<file path="config.mk">
export PLATFORM = ihp-sg13g2
export DESIGN_NAME = minirisc_bus_arbiter_flat
export DESIGN_NICKNAME = d
export VERILOG_FILES = /design/src/rtl/minirisc_bus_arbiter_pkg.sv /design/src/rtl/minirisc_bus_arbiter_if.sv /design/src/rtl/minirisc_bus_arbiter_mux.sv /design/src/rtl/minirisc_bus_arbiter.sv /design/src/flat_wrapper.sv
export SDC_FILE = /design/constraint.sdc
export NUM_CORES = 1
export LEC_CHECK = 0
export BUFFER_PORTS_ARGS = -buffer_cell sg13g2_buf_2
export CAP_MARGIN = 20
export CORE_UTILIZATION = 25
export DETAILED_ROUTE_END_ITERATION = 7
export MAX_ROUTING_LAYER = Metal4
export PLACE_DENSITY = 0.54
export RECOVER_POWER = 50
export SYNTH_ARGS = -nofsm -noshare
export SYNTH_HDL_FRONTEND = slang
export SYNTH_SLANG_ARGS = --single-unit
</file>
<file path="constraint.sdc">
create_clock -name clk -period 1.6 [get_ports clk]
set_input_delay 0.08 -clock clk [delete_from_list [all_inputs] [get_ports clk]]
set_output_delay 0.08 -clock clk [all_outputs]
set_load 0.05 [all_outputs]
</file>
<file path="src/rtl/minirisc_bus_arbiter_pkg.sv">
// Shared definitions for the MiniRISC data-memory bus arbiter.
// Holds the arbiter state encoding and the round-robin search helper.
package minirisc_bus_pkg;

    localparam int OWNER_W     = 3;
    localparam int MAX_MASTERS = 1 << OWNER_W;

    typedef enum logic [1:0] {
        IDLE   = 2'd0,
        OWNED  = 2'd1,
        REVOKE = 2'd2
    } arb_state_e;

    // First set bit of req at or after start, wrapping modulo num.
    // Returns start when req is empty; callers gate on |req.
    function automatic logic [OWNER_W-1:0] rr_pick(
        input logic [MAX_MASTERS-1:0] req,
        input logic [OWNER_W-1:0]     start,
        input int                     num
    );
        logic [OWNER_W-1:0] pick;
        logic [OWNER_W-1:0] idx;
        logic               found;
        pick  = start;
        found = 1'b0;
        for (int k = 0; k < MAX_MASTERS; k++) begin
            idx = OWNER_W'((int'(start) + k) % num);
            if (!found && (k < num) && req[idx]) begin
                pick  = idx;
                found = 1'b1;
            end
        end
        return pick;
    endfunction

endpackage

</file>
<file path="src/rtl/minirisc_bus_arbiter_if.sv">
// Master-side and slave-side signal bundle of the shared data-memory bus.
// The arbiter modport sits between N masters and the single slave bus.
interface minirisc_bus_arbiter_if #(
    parameter int NUM_MASTERS = 4,
    parameter int ADDR_W      = 8,
    parameter int DATA_W      = 8
);
    logic [NUM_MASTERS-1:0]        m_bus_req;
    logic [NUM_MASTERS-1:0]        m_bus_grant;
    logic [NUM_MASTERS*ADDR_W-1:0] m_mst2slv_addr;
    logic [NUM_MASTERS-1:0]        m_mst2slv_wr;
    logic [NUM_MASTERS-1:0]        m_mst2slv_rd;
    logic [NUM_MASTERS*DATA_W-1:0] m_mst2slv_data;
    logic [DATA_W-1:0]             m_slv2mst_data;

    logic [ADDR_W-1:0]             s_mst2slv_addr;
    logic                          s_mst2slv_wr;
    logic                          s_mst2slv_rd;
    logic [DATA_W-1:0]             s_mst2slv_data;
    logic [DATA_W-1:0]             s_slv2mst_data;

    modport arbiter (
        input  m_bus_req, m_mst2slv_addr, m_mst2slv_wr, m_mst2slv_rd,
               m_mst2slv_data, s_slv2mst_data,
        output m_bus_grant, m_slv2mst_data, s_mst2slv_addr, s_mst2slv_wr,
               s_mst2slv_rd, s_mst2slv_data
    );

    modport master (
        output m_bus_req, m_mst2slv_addr, m_mst2slv_wr, m_mst2slv_rd,
               m_mst2slv_data,
        input  m_bus_grant, m_slv2mst_data
    );

    modport slave (
        input  s_mst2slv_addr, s_mst2slv_wr, s_mst2slv_rd, s_mst2slv_data,
        output s_slv2mst_data
    );

endinterface

</file>
<file path="src/rtl/minirisc_bus_arbiter_mux.sv">
// AND-OR multiplexer selecting the granted master onto the slave bus.
// Purely combinational; an all-zero grant yields an all-zero slave bus.
module minirisc_bus_mux #(
    parameter int NUM_MASTERS = 4,
    parameter int ADDR_W      = 8,
    parameter int DATA_W      = 8
) (
    input  logic [NUM_MASTERS-1:0]        grant,
    input  logic [NUM_MASTERS*ADDR_W-1:0] m_addr,
    input  logic [NUM_MASTERS-1:0]        m_wr,
    input  logic [NUM_MASTERS-1:0]        m_rd,
    input  logic [NUM_MASTERS*DATA_W-1:0] m_data,
    output logic [ADDR_W-1:0]             s_addr,
    output logic                          s_wr,
    output logic                          s_rd,
    output logic [DATA_W-1:0]             s_data
);

    always_comb begin
        s_addr = '0;
        s_wr   = 1'b0;
        s_rd   = 1'b0;
        s_data = '0;
        for (int i = 0; i < NUM_MASTERS; i++) begin
            s_addr |= m_addr[i*ADDR_W +: ADDR_W] & {ADDR_W{grant[i]}};
            s_data |= m_data[i*DATA_W +: DATA_W] & {DATA_W{grant[i]}};
            s_wr   |= m_wr[i] & grant[i];
            s_rd   |= m_rd[i] & grant[i];
        end
    end

endmodule

</file>
<file path="src/rtl/minirisc_bus_arbiter.sv">
// Round-robin N-master arbiter for the MiniRISC data-memory bus with
// registered one-hot grant, optional parking and optional hold timeout.
//
//   state  | meaning
//   IDLE   | no grant; next requester from rr_ptr wins
//   OWNED  | one grant bit set (active or parked owner)
//   REVOKE | one-cycle gap after a timeout; revoked master is skipped
module minirisc_bus_arbiter
    import minirisc_bus_pkg::*;
#(
    parameter int NUM_MASTERS = 4,
    parameter int ADDR_W      = 8,
    parameter int DATA_W      = 8,
    parameter int MAX_HOLD    = 0,
    parameter int PARK        = 1
) (
    input  logic                  clk,
    input  logic                  rst,
    minirisc_bus_arbiter_if.arbiter bus,
    output logic [OWNER_W-1:0]    owner_id,
    output logic                  bus_busy,
    output logic                  timeout_evt
);

    localparam int HOLD_W = 16;

    if (NUM_MASTERS < 2 || NUM_MASTERS > MAX_MASTERS) begin : g_bad_num_masters
        $error("minirisc_bus_arbiter: NUM_MASTERS must be 2..8");
    end

    arb_state_e             state_q, state_d;
    logic [OWNER_W-1:0]     owner_q, owner_d;
    logic [OWNER_W-1:0]     rr_q, rr_d;
    logic [NUM_MASTERS-1:0] grant_q, grant_d;
    logic [HOLD_W-1:0]      hold_q, hold_d;

    logic [MAX_MASTERS-1:0] req_ext;
    logic [MAX_MASTERS-1:0] others;
    logic                   owner_req;
    logic [OWNER_W-1:0]     after_owner;
    logic [OWNER_W-1:0]     pick_idle;
    logic [OWNER_W-1:0]     pick_next;
    logic                   take;
    logic [OWNER_W-1:0]     pick;

    assign req_ext     = MAX_MASTERS'(bus.m_bus_req);
    assign owner_req   = req_ext[owner_q];
    assign others      = req_ext & ~(MAX_MASTERS'(1) << owner_q);
    assign after_owner = OWNER_W'((int'(owner_q) + 1) % NUM_MASTERS);
    assign pick_idle   = rr_pick(req_ext, rr_q, NUM_MASTERS);
    // Search from the slot after the owner; the owner itself is never a candidate.
    assign pick_next   = rr_pick(others, after_owner, NUM_MASTERS);

    always_comb begin
        state_d = state_q;
        owner_d = owner_q;
        grant_d = grant_q;
        hold_d  = hold_q;
        rr_d    = rr_q;
        take    = 1'b0;
        pick    = pick_next;

        case (state_q)
            IDLE: begin
                if (|req_ext) begin
                    take = 1'b1;
                    pick = pick_idle;
                end
            end
            OWNED: begin
                if (owner_req) begin
                    if (|others) begin
                        if ((MAX_HOLD != 0) && (hold_q == HOLD_W'(MAX_HOLD - 1))) begin
                            state_d = REVOKE;
                            grant_d = '0;
                            hold_d  = '0;
                        end else if (hold_q != '1) begin
                            hold_d = hold_q + 1'b1;
                        end
                    end
                end else if (|others) begin
                    take = 1'b1;
                end else if (PARK == 0) begin
                    state_d = IDLE;
                    grant_d = '0;
                end
            end
            REVOKE: begin
                if (|others) begin
                    take = 1'b1;
                end else begin
                    state_d = IDLE;
                end
            end
            default: begin
                state_d = IDLE;
                grant_d = '0;
            end
        endcase

        if (take) begin
            state_d = OWNED;
            owner_d = pick;
            grant_d = NUM_MASTERS'(1) << pick;
            hold_d  = '0;
            rr_d    = OWNER_W'((int'(pick) + 1) % NUM_MASTERS);
        end
    end

    always_ff @(posedge clk or negedge rst) begin
        if (!rst) begin
            state_q <= IDLE;
            owner_q <= '0;
            rr_q    <= '0;
            grant_q <= '0;
            hold_q  <= '0;
        end else begin
            state_q <= state_d;
            owner_q <= owner_d;
            rr_q    <= rr_d;
            grant_q <= grant_d;
            hold_q  <= hold_d;
        end
    end

    assign bus.m_bus_grant    = grant_q;
    assign bus.m_slv2mst_data = bus.s_slv2mst_data;
    assign owner_id           = owner_q;
    assign bus_busy           = |grant_q;
    assign timeout_evt        = (state_q == REVOKE);

    minirisc_bus_mux #(
        .NUM_MASTERS (NUM_MASTERS),
        .ADDR_W      (ADDR_W),
        .DATA_W      (DATA_W)
    ) u_mux (
        .grant  (grant_q),
        .m_addr (bus.m_mst2slv_addr),
        .m_wr   (bus.m_mst2slv_wr),
        .m_rd   (bus.m_mst2slv_rd),
        .m_data (bus.m_mst2slv_data),
        .s_addr (bus.s_mst2slv_addr),
        .s_wr   (bus.s_mst2slv_wr),
        .s_rd   (bus.s_mst2slv_rd),
        .s_data (bus.s_mst2slv_data)
    );

endmodule
</file>
<file path="src/flat_wrapper.sv">
// flat-port wrapper written by rule: the top's interface ports become plain ports
module minirisc_bus_arbiter_flat import minirisc_bus_pkg::*;
#(
    parameter int NUM_MASTERS = 4,
    parameter int ADDR_W      = 8,
    parameter int DATA_W      = 8,
    parameter int MAX_HOLD    = 0,
    parameter int PARK        = 1
)
  (clk, rst, owner_id, bus_busy, timeout_evt, bus_m_bus_req, bus_m_mst2slv_addr, bus_m_mst2slv_wr, bus_m_mst2slv_rd, bus_m_mst2slv_data, bus_s_slv2mst_data, bus_m_bus_grant, bus_m_slv2mst_data, bus_s_mst2slv_addr, bus_s_mst2slv_wr, bus_s_mst2slv_rd, bus_s_mst2slv_data);
  minirisc_bus_arbiter_if #(.NUM_MASTERS(NUM_MASTERS), .ADDR_W(ADDR_W), .DATA_W(DATA_W)) bus_i ();
  input  logic clk;
  input  logic rst;
  output logic [OWNER_W-1:0] owner_id;
  output logic bus_busy;
  output logic timeout_evt;
  input wire logic [$bits(bus_i.m_bus_req)-1:0] bus_m_bus_req;
  input wire logic [$bits(bus_i.m_mst2slv_addr)-1:0] bus_m_mst2slv_addr;
  input wire logic [$bits(bus_i.m_mst2slv_wr)-1:0] bus_m_mst2slv_wr;
  input wire logic [$bits(bus_i.m_mst2slv_rd)-1:0] bus_m_mst2slv_rd;
  input wire logic [$bits(bus_i.m_mst2slv_data)-1:0] bus_m_mst2slv_data;
  input wire logic [$bits(bus_i.s_slv2mst_data)-1:0] bus_s_slv2mst_data;
  output wire logic [$bits(bus_i.m_bus_grant)-1:0] bus_m_bus_grant;
  output wire logic [$bits(bus_i.m_slv2mst_data)-1:0] bus_m_slv2mst_data;
  output wire logic [$bits(bus_i.s_mst2slv_addr)-1:0] bus_s_mst2slv_addr;
  output wire logic [$bits(bus_i.s_mst2slv_wr)-1:0] bus_s_mst2slv_wr;
  output wire logic [$bits(bus_i.s_mst2slv_rd)-1:0] bus_s_mst2slv_rd;
  output wire logic [$bits(bus_i.s_mst2slv_data)-1:0] bus_s_mst2slv_data;
  assign bus_i.m_bus_req = bus_m_bus_req;
  assign bus_i.m_mst2slv_addr = bus_m_mst2slv_addr;
  assign bus_i.m_mst2slv_wr = bus_m_mst2slv_wr;
  assign bus_i.m_mst2slv_rd = bus_m_mst2slv_rd;
  assign bus_i.m_mst2slv_data = bus_m_mst2slv_data;
  assign bus_i.s_slv2mst_data = bus_s_slv2mst_data;
  assign bus_m_bus_grant = bus_i.m_bus_grant;
  assign bus_m_slv2mst_data = bus_i.m_slv2mst_data;
  assign bus_s_mst2slv_addr = bus_i.s_mst2slv_addr;
  assign bus_s_mst2slv_wr = bus_i.s_mst2slv_wr;
  assign bus_s_mst2slv_rd = bus_i.s_mst2slv_rd;
  assign bus_s_mst2slv_data = bus_i.s_mst2slv_data;
  minirisc_bus_arbiter #(.NUM_MASTERS(NUM_MASTERS), .ADDR_W(ADDR_W), .DATA_W(DATA_W), .MAX_HOLD(MAX_HOLD), .PARK(PARK)) u_core (.clk(clk), .rst(rst), .bus(bus_i), .owner_id(owner_id), .bus_busy(bus_busy), .timeout_evt(timeout_evt));
endmodule
</file>
<file path="ihp-sg13g2_excerpts/config.mk">
# Excerpt of ihp-sg13g2/config.mk
# The design's config.mk overrides what is set with ?=.
export DONT_USE_CELLS += \
sg13g2_lgcp_1 \
sg13g2_sighold \
sg13g2_slgcp_1 \
sg13g2_dfrbp_2
export MIN_ROUTING_LAYER    ?= Metal2
export MAX_ROUTING_LAYER    ?= Metal5
</file>
<file path="ihp-sg13g2_excerpts/tech.lef">
# Excerpt of ihp-sg13g2/lef/sg13g2_tech.lef
LAYER Metal1
  TYPE ROUTING ;
  DIRECTION HORIZONTAL ;
  PITCH 0.42 ;
  WIDTH 0.16 ;
END Metal1
LAYER Metal2
  TYPE ROUTING ;
  DIRECTION VERTICAL ;
  PITCH 0.48 ;
  WIDTH 0.20 ;
END Metal2
LAYER Metal3
  TYPE ROUTING ;
  DIRECTION HORIZONTAL ;
  PITCH 0.42 ;
  WIDTH 0.20 ;
END Metal3
LAYER Metal4
  TYPE ROUTING ;
  DIRECTION VERTICAL ;
  PITCH 0.48 ;
  WIDTH 0.20 ;
END Metal4
LAYER Metal5
  TYPE ROUTING ;
  DIRECTION HORIZONTAL ;
  PITCH 0.42 ;
  WIDTH 0.20 ;
END Metal5
# Excerpt of ihp-sg13g2/lef/sg13g2_stdcell.lef
SITE CoreSite
  CLASS CORE ;
  SIZE 0.48 BY 3.78 ;
END CoreSite
</file>
<file path="ihp-sg13g2_excerpts/setRC.tcl">
# Excerpt of ihp-sg13g2/setRC.tcl
# Resistance in kohm and capacitance in pF, per um of wire. Final timing uses extracted values instead.
set_layer_rc -layer Metal2 -resistance 2.53519E-03 -capacitance 1.69121E-04
set_layer_rc -layer Metal3 -resistance 1.54329E-03 -capacitance 1.82832E-04
set_layer_rc -layer Metal4 -resistance 6.31424E-04 -capacitance 1.66454E-04
set_layer_rc -layer Metal5 -resistance 6.84051E-04 -capacitance 8.57431E-05
set_wire_rc -signal -resistance 2.07259E-03 -capacitance 1.73072E-04
set_wire_rc -clock -resistance 2.48603E-03 -capacitance 1.44812E-04
</file>
<file path="ihp-sg13g2_excerpts/cells.lib">
/* An excerpt, not the whole library; the values are those that the flow read. It holds, for a
   selection of cell families, the type with the most instances after synthesis of run 1. Some cells
   of the worst setup path after synthesis of run 1 are included. Some of that path's arcs have
   their delay table, with only the index points near the path's slews and loads. Where several
   tables fit an arc's edges, the slowest sets its delay; tables that set no delay on this path are
   left out. Other cells, attributes and tables are omitted. */
/* ihp-sg13g2/lib/sg13g2_stdcell_typ_1p20V_25C.lib */
library (sg13g2_stdcell_typ_1p20V_25C) {
  delay_model : table_lookup;
  capacitive_load_unit (1,pf);
  leakage_power_unit : "1pW";
  time_unit : "1ns";
  voltage_unit : "1V";
  input_threshold_pct_fall : 50;
  input_threshold_pct_rise : 50;
  nom_temperature : 25;
  nom_voltage : 1.2;
  output_threshold_pct_fall : 50;
  output_threshold_pct_rise : 50;
  slew_lower_threshold_pct_fall : 20;
  slew_lower_threshold_pct_rise : 20;
  slew_upper_threshold_pct_fall : 80;
  slew_upper_threshold_pct_rise : 80;
  operating_conditions (sg13g2_stdcell_typ_1p20V_25C) {
    process : 1;
    temperature : 25;
    voltage : 1.2;
  }
  lu_table_template (TIMING_DELAY_7x7ds1) {
    variable_1 : input_net_transition;
    variable_2 : total_output_net_capacitance;
  }
  cell (sg13g2_a21oi_2) {
    area : 14.5152;
    pin (Y) {
      direction : "output";
      function : "!((A1*A2)+B1)";
      timing () {
        related_pin : "A2";
        timing_sense : negative_unate;
        timing_type : combinational;
        cell_rise (TIMING_DELAY_7x7ds1) {
          index_1 ("0.0186, 0.0966");
          index_2 ("0.001, 0.0468");
          values ( \
            "0.0509954, 0.185723", \
            "0.0785486, 0.218856" \
          );
        }
      }
    }
    pin (A1) {
      direction : "input";
      capacitance : 0.00581304;
    }
    pin (A2) {
      direction : "input";
      capacitance : 0.00608028;
    }
    pin (B1) {
      direction : "input";
      capacitance : 0.00564011;
    }
  }
  cell (sg13g2_a22oi_1) {
    area : 10.8486;
    cell_leakage_power : 138.865;
    pin (Y) {
      direction : "output";
      function : "!((A1*A2)+(B1*B2))";
    }
    pin (A1) {
      direction : "input";
      capacitance : 0.00310361;
    }
    pin (A2) {
      direction : "input";
      capacitance : 0.00309569;
    }
    pin (B1) {
      direction : "input";
      capacitance : 0.00303787;
    }
    pin (B2) {
      direction : "input";
      capacitance : 0.00301539;
    }
  }
  cell (sg13g2_buf_1) {
    area : 7.2576;
    cell_leakage_power : 110.317;
    pin (X) {
      direction : "output";
      function : "A";
    }
    pin (A) {
      direction : "input";
      capacitance : 0.00226339;
    }
  }
  cell (sg13g2_buf_16) {
    area : 45.36;
    pin (X) {
      direction : "output";
      function : "A";
      timing () {
        related_pin : "A";
        timing_sense : positive_unate;
        timing_type : combinational;
        cell_rise (TIMING_DELAY_7x7ds1) {
          index_1 ("0.174, 0.3294, 0.6408");
          index_2 ("0.001, 0.3744, 0.624");
          values ( \
            "0.118026, 0.195208, 0.238981", \
            "0.153532, 0.234971, 0.278392", \
            "0.20233, 0.294003, 0.336776" \
          );
        }
      }
    }
    pin (A) {
      direction : "input";
      capacitance : 0.0170499;
    }
  }
  cell (sg13g2_mux2_1) {
    area : 18.144;
    pin (X) {
      direction : "output";
      function : "(!S*A0)+(S*A1)";
      timing () {
        related_pin : "S";
        timing_sense : negative_unate;
        timing_type : combinational;
        when : "(A0 * !A1)";
        cell_fall (TIMING_DELAY_7x7ds1) {
          index_1 ("0.0186, 0.0966, 0.174");
          index_2 ("0.001, 0.0234, 0.039");
          values ( \
            "0.138607, 0.204684, 0.240811", \
            "0.171992, 0.237997, 0.274246", \
            "0.193266, 0.259153, 0.295551" \
          );
        }
      }
    }
    pin (A0) {
      direction : "input";
      capacitance : 0.00278055;
    }
    pin (A1) {
      direction : "input";
      capacitance : 0.00288461;
    }
    pin (S) {
      direction : "input";
      capacitance : 0.00505031;
    }
  }
  cell (sg13g2_nand2_1) {
    area : 7.2576;
    cell_leakage_power : 81.2456;
    pin (Y) {
      direction : "output";
      function : "!(A*B)";
    }
    pin (A) {
      direction : "input";
      capacitance : 0.00288593;
    }
    pin (B) {
      direction : "input";
      capacitance : 0.00297812;
    }
  }
  cell (sg13g2_o21ai_1) {
    area : 9.072;
    cell_leakage_power : 126.64;
    pin (Y) {
      direction : "output";
      function : "!((A1+A2)*B1)";
      timing () {
        related_pin : "B1";
        timing_sense : negative_unate;
        timing_type : combinational;
        when : "(!A1 * A2)";
        cell_fall (TIMING_DELAY_7x7ds1) {
          index_1 ("0.0186, 0.0966, 0.174");
          index_2 ("0.001, 0.0234");
          values ( \
            "0.0305325, 0.125421", \
            "0.0513187, 0.164905", \
            "0.0623565, 0.198658" \
          );
        }
      }
    }
    pin (A1) {
      direction : "input";
      capacitance : 0.00337155;
    }
    pin (A2) {
      direction : "input";
      capacitance : 0.0033406;
    }
    pin (B1) {
      direction : "input";
      capacitance : 0.00320963;
    }
  }
}
</file>
; Use of the excerpt's cells after synthesis of run 1
[synth_cell_usage]
columns = lib_cell, count, area_um2
row1 = a22oi_1, 37, 401.4
row2 = nand2_1, 19, 137.9
row3 = buf_1, 18, 130.6
row4 = o21ai_1, 10, 90.7
row5 = buf_16, 1, 45.4
row6 = mux2_1, 1, 18.1
row7 = a21oi_2, 1, 14.5
row8 = other types (23), 74, 1139.4
row9 = total, 161, 1978.1

; Cell delays on the worst setup path before layout of run 1
; No wires, ideal clock.
[synth_launch]
path_kind = register to register
launch_clk_at_ns = 0.0000
[synth_arcs]
columns = lib_cell, pins, edges, input_slew_ns, output_load_pF, arc_delay_ns
row1 = dfrbpq_1, CLK->Q, rise->rise, 0.0000, 0.0673, 0.3347
row2 = buf_16, A->X, rise->rise, 0.2792, 0.0308, 0.1485
row3 = mux2_1, S->X, rise->fall, 0.0340, 0.0060, 0.1599
row4 = a21oi_2, A2->Y, fall->rise, 0.0437, 0.0033, 0.0667
row5 = o21ai_1, B1->Y, rise->fall, 0.0550, 0.0032, 0.0502
row6 = o21ai_1, A2->Y, fall->rise, 0.0454, 0.0163, 0.1781
row7 = buf_8, A->X, rise->rise, 0.1954, 0.0346, 0.1370
row8 = mux2_2, S->X, rise->fall, 0.0384, 0.0014, 0.1692
[synth_path_end]
t_arrival_ns = 1.2443
required_ns = 1.4767
setup_slack_ns = 0.2324

==> results_dict.tcl, run 1 <==
set metrics [dict create \
    htree_levels 1 \
    cp-end-kind "register" \
    cp.required_ps 1650 \
    gp_congestion 0.767 \
    setup_tns_ps 0 \
    ir_worst_vdd_v 0.00405 \
    ys.flop_type "dfrbpq_1" \
    mostFrequentLayoutCells "buf_2, a22oi_1, buf_1" \
    rsz0062_at_grt "false" \
    syn-cell-area_um2 1980 \
    clock-sinks 9 \
    layout-drive-gt1-share_pct 39.8 \
    hold_viol 0 \
    hold_path.class "in2async" \
    gr-usage-all-layers_pct 8.03 \
    via_per_inst 5.73 \
    dieArea_um2 15400 \
    n_antenna_cell 0 \
    fin_cells 261 \
    synth-compound-area-share_pct 36.3 \
    io_pins 121 \
    core_area_um2 7680 \
    grt_antenna_before_repair 0 \
    die_h_um 124 \
    nNetsFinal 348 \
    synth_xor_xnor_area_share_pct 0 \
    yosysSeqAreaShare_pct 22.3 \
    synthMuxAreaShare_pct 3.94 \
    report.final.slew_viol_count 0 \
    cts.clk_slew.worst_paths_ps 40 \
    fmax_mhz 766 \
    drc 0 \
    drt-initial-drc-count 129 \
    final_common_cell "buf_2" \
    slew_headroom_pct 90.2 \
    start_kind "register" \
    tap-cell-count 0 \
    ant_nets 0 \
    wl_per_cell_um 25.9 \
    vias 1496 \
    synth_comb_area_leader "compound AO/OA/AOI/OAI gates" \
    cts_made_buffers 3 \
    fp.dieW_um 124 \
    clock-root-buffer "buf_4" \
    tritoncts "done" \
    ys_types 30 \
    tightest_slew_ps 245 \
    routed_wl_um 6770 \
    insertion_delay_ps 160 \
    cts_resized 0 \
    dp_cells 257 \
    yosysWarnings 1 \
    cts_hold_buf 0 \
    area_growth_pct 41.1 \
    drt-pass1-iter-count 4 \
    hold_slack_ps 84.7 \
    finalWorstSetupSlack_ps 294 \
    num_rows 23 \
    yosys.area_share.simple_pct 21.6 \
    pre_cts_slack_ps 311 \
    status "complete, no violations" \
    crit_type "reg2reg" \
    io_buffers 102 \
    start_util_pct 25.8 \
    arrival_ps 1360 \
    ys_ff_latch 9 \
    dpl.hpwl_um 5810 \
    power_leakage_nw 315 \
    drv_fanout 0 \
    clock_path_buffers 2 \
    utilization_pct 36.4 \
    synthCells 161 \
    setup_viol 0 \
    min_period_over_period_pct 81.6 \
    fin_crit_ps 1310 \
    worstPathMaxFanout 7 \
    p_per_area_nw_per_um2 804 \
    grt_pass1_wl_um 10200 \
    grt_max_degree 9 \
    cts_setup_buffers 0 \
    fin_skew_ps 0.395 \
    grt_overflow 0 \
    grt_pass1_vias 1525 \
    avgSynthCellArea_um2 12.3 \
    drv_cap 0 \
]
-- registers in the layout (all words and copies together), names as in the netlist --
signal                  count
u_core.bus.m_bus_grant      4
u_core.owner_id             2
u_core.rr_q                 2
u_core.state_q              1
-- report_power, final --
| group | switching (mW) | total, mW | internal, mW |
|---|---|---|---|
| combinational | 1.05 | 1.58 | 0.532 |
| sequential | 0.0978 | 0.539 | 0.441 |
| clock | 0.0519 | 0.123 | 0.0706 |
-- worst max-delay path: stages (launching register included) --
cell      delay (ps)
dfrbpq_1         220
buf_1            160
or3_2            120
nand3_1           90
a221oi_1         220
a21oi_1          160
a21oi_1          100
mux2_2           120
-- cells by family after synthesis --
kind of cell,count (synthesis)
flops,9
buf+inv,31
other cells,1
mux,4
compound gates,67
simple gates,49
-- worst paths after layout --
path / to / depth (start not counted) / start / slack (ps)
max in group asynchronous: u_core.bus.m_bus_grant[2] / 2 / rst / 1210
setup / recovery: u_core.bus.m_bus_grant[3] / 7 / u_core.owner_id[1] / 290
min in group clk: bus_m_slv2mst_data[3] / 0 / bus_s_slv2mst_data[3] / 160
setup reg to reg: u_core.bus.m_bus_grant[3] / 7 / u_core.owner_id[1] / 290
hold / removal: u_core.state_q[0] / 1 / rst / 80
hold reg to reg: u_core.state_q[0] / 2 / u_core.state_q[0] / 320
-- through the flow --
stage                     instance area (um^2)  power [mW]
after floorplan                           1990        1.76
after global placement                    2770        2.16
after detailed placement                  2770        2.14
after CTS                                 2820        2.27
after global routing                      2790        2.40
final                                     2790        2.25
-- metal layers --
layer	track usage, %	wire, um	up-vias
Metal3	8.35	2850	13
Metal4	0.0918	42	0
Metal2	15.5	3880	691
Metal5	-	0	-
Metal1	-	-	792
-- synth_stat cells, types with 3 or more instances --
master,instances,area share (%)
o21ai_1,10,4.6
buf_1,18,6.6
a21o_1,6,3.9
dfrbpq_1,9,22
nand2b_1,6,2.8
nand3_1,3,1.4
a221oi_1,3,2.2
inv_1,7,1.9
nor2_1,9,3.3
nor3_1,3,1.4
a21oi_1,10,4.6
buf_8,3,3.6
mux2_2,3,3.0
a22oi_1,37,20
nand2_1,19,7.0
-- layout make-up --
class / instances / area [um^2]
Fill cell: 546 / 4890
Multi-Input combinational cell: 120 / 1210
Timing Repair Buffer: 119 / 1040
Sequential cell: 9 / 441
Clock buffer: 3 / 43.5
Inverter: 7 / 38.1
Tie cell: 2 / 14.5
Clock inverter: 1 / 5.44
No activity file was read; power rests on OpenSTA's default activity.
==> run 2: changes to the inputs <==
==> constraint.sdc (replaced) <==
create_clock -name clk -period 1.25 [get_ports clk]
set_input_delay 0.0625 -clock clk [delete_from_list [all_inputs] [get_ports clk]]
set_output_delay 0.0625 -clock clk [all_outputs]
set_load 0.05 [all_outputs]
==> results_dict.tcl, run 2 (same netlist as run 1, synthesis figures left out) <==
set metrics [dict create \
    cts.clk_slew.worst_paths_ps 40 \
    cp.required_ps 1300 \
    rsz0062_at_grt "false" \
    crit_type "reg2reg" \
    clock_path_buffers 2 \
    mostFrequentLayoutCells "buf_2, a22oi_1, buf_1" \
    tritoncts "done" \
    status "complete, no violations" \
    clock-root-buffer "buf_4" \
    largest_reg_flops 4 \
    start_util_pct 25.8 \
    via_per_inst 5.71 \
    fmax_mhz 913 \
    htree_levels 1 \
    fillers 526 \
    io_pins 121 \
    nNetsFinal 354 \
    setup_viol 0 \
    tap-cell-count 0 \
    cts_made_buffers 3 \
    vias 1525 \
    arrival_ps 1140 \
    drv_fanout 0 \
    cts_setup_buffers 0 \
    finalWorstSetupSlack_ps 155 \
    wl_per_cell_um 25.8 \
    layout-drive-gt1-share_pct 40.4 \
    hold_viol 0 \
    p_total_mw 2.90 \
    gr-usage-all-layers_pct 8.17 \
    ir_worst_vdd_v 0.00737 \
    dpl.hpwl_um 6030 \
    r2r_setup_slack_ps 150 \
    fin_crit_ps 1100 \
    io_buffers 102 \
    fp.dieW_um 124 \
    register_area_um2 445 \
    reg2reg_to "u_core.bus.m_bus_grant[1]" \
    utilization_pct 37.1 \
    drt-pass1-iter-count 4 \
    n_antenna_cell 0 \
    drt-initial-drc-count 112 \
    p_per_area_nw_per_um2 1020 \
    start_kind "register" \
    multi_input_area_um2 1220 \
    insertion_delay_ps 170 \
    drc 0 \
    die_h_um 124 \
    clock-sinks 9 \
    gp_congestion 0.768 \
    grt_max_degree 9 \
    num_rows 23 \
    hold_depth 0 \
    r2r_start "u_core.owner_id[0]" \
    worstPathMaxFanout 8 \
    core_area_um2 7680 \
    cp-endpoint "u_core.bus.m_bus_grant[1]" \
    min_period_over_period_pct 87.6 \
    dieArea_um2 15400 \
    area_growth_pct 44.1 \
    drv_cap 0 \
    grt_pass1_wl_um 10200 \
    ant_nets 0 \
    final_common_cell "buf_2" \
    fin_skew_ps 6.93 \
    r2r_cells 6 \
    crit_path_start "u_core.owner_id[0]" \
    routed_wl_um 6890 \
    cts_hold_buf 0 \
    hold_path.class "in2out" \
    cts_resized 0 \
    tightest_slew_ps 233 \
    power_leakage_nw 315 \
    cp-end-kind "register" \
    pre_cts_slack_ps 110 \
    grt_pass1_vias 1506 \
    slew_headroom_pct 90.7 \
    report.final.slew_viol_count 0 \
    grt_antenna_before_repair 0 \
    grt_overflow 0 \
]
## run 2: cell count changes in the layout (fill, tap and decap cells not counted)
cell	before	now
dfrbpq_1	9	7
dfrbpq_2	0	2
buf_2	96	97
nor4_2	0	1
buf_1	23	28
nor4_1	1	0
## run 2: how the worst min path moves through the flow
stage,start,to
after floorplan,rst,u_core.bus.m_bus_grant[0]
after global routing,bus_s_slv2mst_data[5],bus_m_slv2mst_data[5]
final,bus_s_slv2mst_data[2],bus_m_slv2mst_data[2]
after detailed placement,bus_s_slv2mst_data[4],bus_m_slv2mst_data[4]
after CTS,rst,u_core.state_q[0]
after global placement,bus_s_slv2mst_data[4],bus_m_slv2mst_data[4]
## run 2: layout make-up
cell class | instances | share of cell area, %
multi-input combinational | 120 | 42.9
timing repair buffer | 125 | 38.0
sequential | 9 | 15.6
clock buffer | 3 | 1.53
inverter | 7 | 1.34
tie | 2 | 0.509
clock inverter | 1 | 0.191
## run 2: report_power, final
group,internal [mW],switching [mW]
Sequential,0.571,0.116
Combinational,0.711,1.34
Clock,0.0904,0.0698
## run 2: critical path, cell delays in order (launching register included)
cell and delay [ps]:
dfrbpq_2 220, inv_1 100, o21ai_1 90, a221oi_1 220
a21o_1 170, a21oi_1 40, mux2_2 130
## run 2: routing by layer
| layer | vias to the layer above | global-route usage, % | wire [um] |
|---|---|---|---|
| Metal4 | 0 | 0 | 230 |
| Metal3 | 36 | 8.51 | 2800 |
| Metal2 | 688 | 15.9 | 3860 |
| Metal5 | - | - | 0 |
| Metal1 | 801 | - | - |
## run 2: stage by stage
step | setup TNS (ps) | hold WS, ps | cells | instance area [um^2]
finish | 0 | 125 | 267 | 2850
global route | 0 | 125 | 267 | 2850
CTS | 0 | 99.6 | 267 | 2860
detailed placement | 0 | 125 | 263 | 2810
global placement | 0 | 125 | 263 | 2810
floorplan | -11.5 | 160 | 162 | 1990
==> run 3: changes to the inputs <==
--- a/config.mk
+++ b/config.mk
@@ -7,11 +7,13 @@
 export LEC_CHECK = 0
 export BUFFER_PORTS_ARGS = -buffer_cell sg13g2_buf_2
 export CAP_MARGIN = 20
+export CORE_ASPECT_RATIO = 0.5
 export CORE_UTILIZATION = 25
 export DETAILED_ROUTE_END_ITERATION = 7
 export MAX_ROUTING_LAYER = Metal4
 export PLACE_DENSITY = 0.54
 export RECOVER_POWER = 50
+export REMOVE_ABC_BUFFERS = 1
 export SYNTH_ARGS = -nofsm -noshare
 export SYNTH_HDL_FRONTEND = slang
 export SYNTH_SLANG_ARGS = --single-unit
==> results_dict.tcl, run 3 (same netlist as run 1, synthesis figures left out) <==
set metrics [dict create \
    cts.clk_slew.worst_paths_ps 40 \
    io_pins 121 \
    htree_levels 1 \
    core_area_um2 7580 \
    grt_overflow 0 \
    fin_crit_ps 1150 \
    mostFrequentLayoutCells "buf_2, a22oi_1, buf_1" \
    drt-pass1-iter-count 4 \
    cp.required_ps 1300 \
    fp.dieW_um 161 \
    layout-drive-gt1-share_pct 41.6 \
    tightest_slew_ps 256 \
    status "complete, no violations" \
    clock-root-buffer "buf_4" \
    hold_viol 0 \
    crit_type "reg2reg" \
    wl_per_cell_um 26.3 \
    p_total_mw 2.89 \
    fmax_mhz 866 \
    cts_made_buffers 3 \
    ant_nets 0 \
    n_antenna_cell 0 \
    tap-cell-count 0 \
    clock-sinks 9 \
    largest_reg_flops 4 \
    grt_pass1_vias 1550 \
    insertion_delay_ps 170 \
    grt_util_metal2_pct 13.1 \
    io_buffers 102 \
    tritoncts "done" \
    cts_hold_buf 0 \
    nNetsFinal 349 \
    worstPathMaxFanout 6 \
    cp-end-kind "register" \
    drc 0 \
    slew_headroom_pct 89.8 \
    cts_setup_buffers 0 \
    grt_antenna_before_repair 0 \
    report.final.slew_viol_count 0 \
    die_h_um 97.9 \
    start_util_pct 26.1 \
    area_growth_pct 42.5 \
    setup_viol 0 \
    pre_cts_slack_ps 94.4 \
    dpl.hpwl_um 5960 \
    ir_worst_vdd_v 0.0232 \
    gr-usage-all-layers_pct 7.84 \
    drt-initial-drc-count 100 \
    final_common_cell "buf_2" \
    grt.busiest_layer "Metal2" \
    routed_wl_um 6890 \
    power_leakage_nw 311 \
    start_kind "register" \
    grt_pass1_wl_um 10300 \
    drv_fanout 0 \
    hold_path.class "in2out" \
    num_rows 16 \
    grt_max_degree 9 \
    finalWorstSetupSlack_ps 95.1 \
    arrival_ps 1200 \
    vias 1493 \
    cts_resized 0 \
    gp_congestion 0.710 \
    fin_skew_ps 7.34 \
    dieArea_um2 15700 \
    register_area_um2 443 \
    gr-usage-metal3_pct 9.72 \
    rsz0062_at_grt "false" \
    via_per_inst 5.70 \
    p_per_area_nw_per_um2 1020 \
    fillers 507 \
    grt_util_metal4_pct 0 \
    multi_input_area_um2 1230 \
    min_period_over_period_pct 92.4 \
    drv_cap 0 \
    clock_path_buffers 2 \
]
==> run 3: changes by cell type in the layout (fill, tap and decap cells not counted) <==
| cell | previous run | this run |
|---|---|---|
| buf_2 | 97 | 98 |
| a21oi_1 | 10 | 9 |
| a21oi_2 | 1 | 2 |
| dfrbpq_1 | 7 | 8 |
| dfrbpq_2 | 2 | 1 |
| buf_1 | 28 | 22 |
==> run 3: power breakdown <==
group          internal [mW]  total [mW]  switching, mW
Sequential             0.568       0.691          0.123
Combinational          0.694        2.04           1.34
Clock                 0.0904       0.159         0.0687
==> run 3: routing by layer <==
layer / vias to the layer above / wire (um)
Metal4: 0 / 87
Metal2: 683 / 3310
Metal3: 17 / 3490
Metal5: - / 0
Metal1: 793 / -
==> run 3: metrics by stage <==
stage                     std cells  cell area, um^2  util, %  hold slack [ps]  setup TNS, ps
after detailed placement        258             2780     36.6              126              0
after floorplan                 138             1720        -              125          -1540
after CTS                       262             2830     37.3              101              0
final                           262             2820     37.2              125              0
after global placement          258             2780     36.6              126              0
after global routing            262             2820     37.2              126              0
==> run 3: layout make-up <==
type / instances / share of cell area, %
clock inverter: 1 / 0.193
sequential: 9 / 15.7
timing repair buffer: 120 / 37.2
multi-input combinational: 120 / 43.5
tie: 2 / 0.514
inverter: 7 / 1.35
clock buffer: 3 / 1.54
==> run 3: path summary, 6_finish.rpt <==
| path | slack [ps] | startpoint | cells past startpoint | endpoint |
|---|---|---|---|---|
| setup reg to reg | 100 | u_core.owner_id[1] | 6 | u_core.bus.m_bus_grant[1] |
| hold / removal | 130 | bus_s_slv2mst_data[0] | 0 | bus_m_slv2mst_data[0] |
| max in group asynchronous | 880 | rst | 2 | u_core.rr_q[1] |
| hold reg to reg | 310 | u_core.state_q[0] | 2 | u_core.state_q[0] |
| min in group asynchronous | 150 | rst | 1 | u_core.owner_id[0] |
| setup / recovery | 100 | u_core.owner_id[1] | 6 | u_core.bus.m_bus_grant[1] |
==> run 3: critical path, stage by stage, from the launching register on <==
cell and delay, ps:
dfrbpq_1 230, or3_2 110, nand3_1 90, a221oi_1 240, a21o_1 180, a21oi_1 40
mux2_2 130
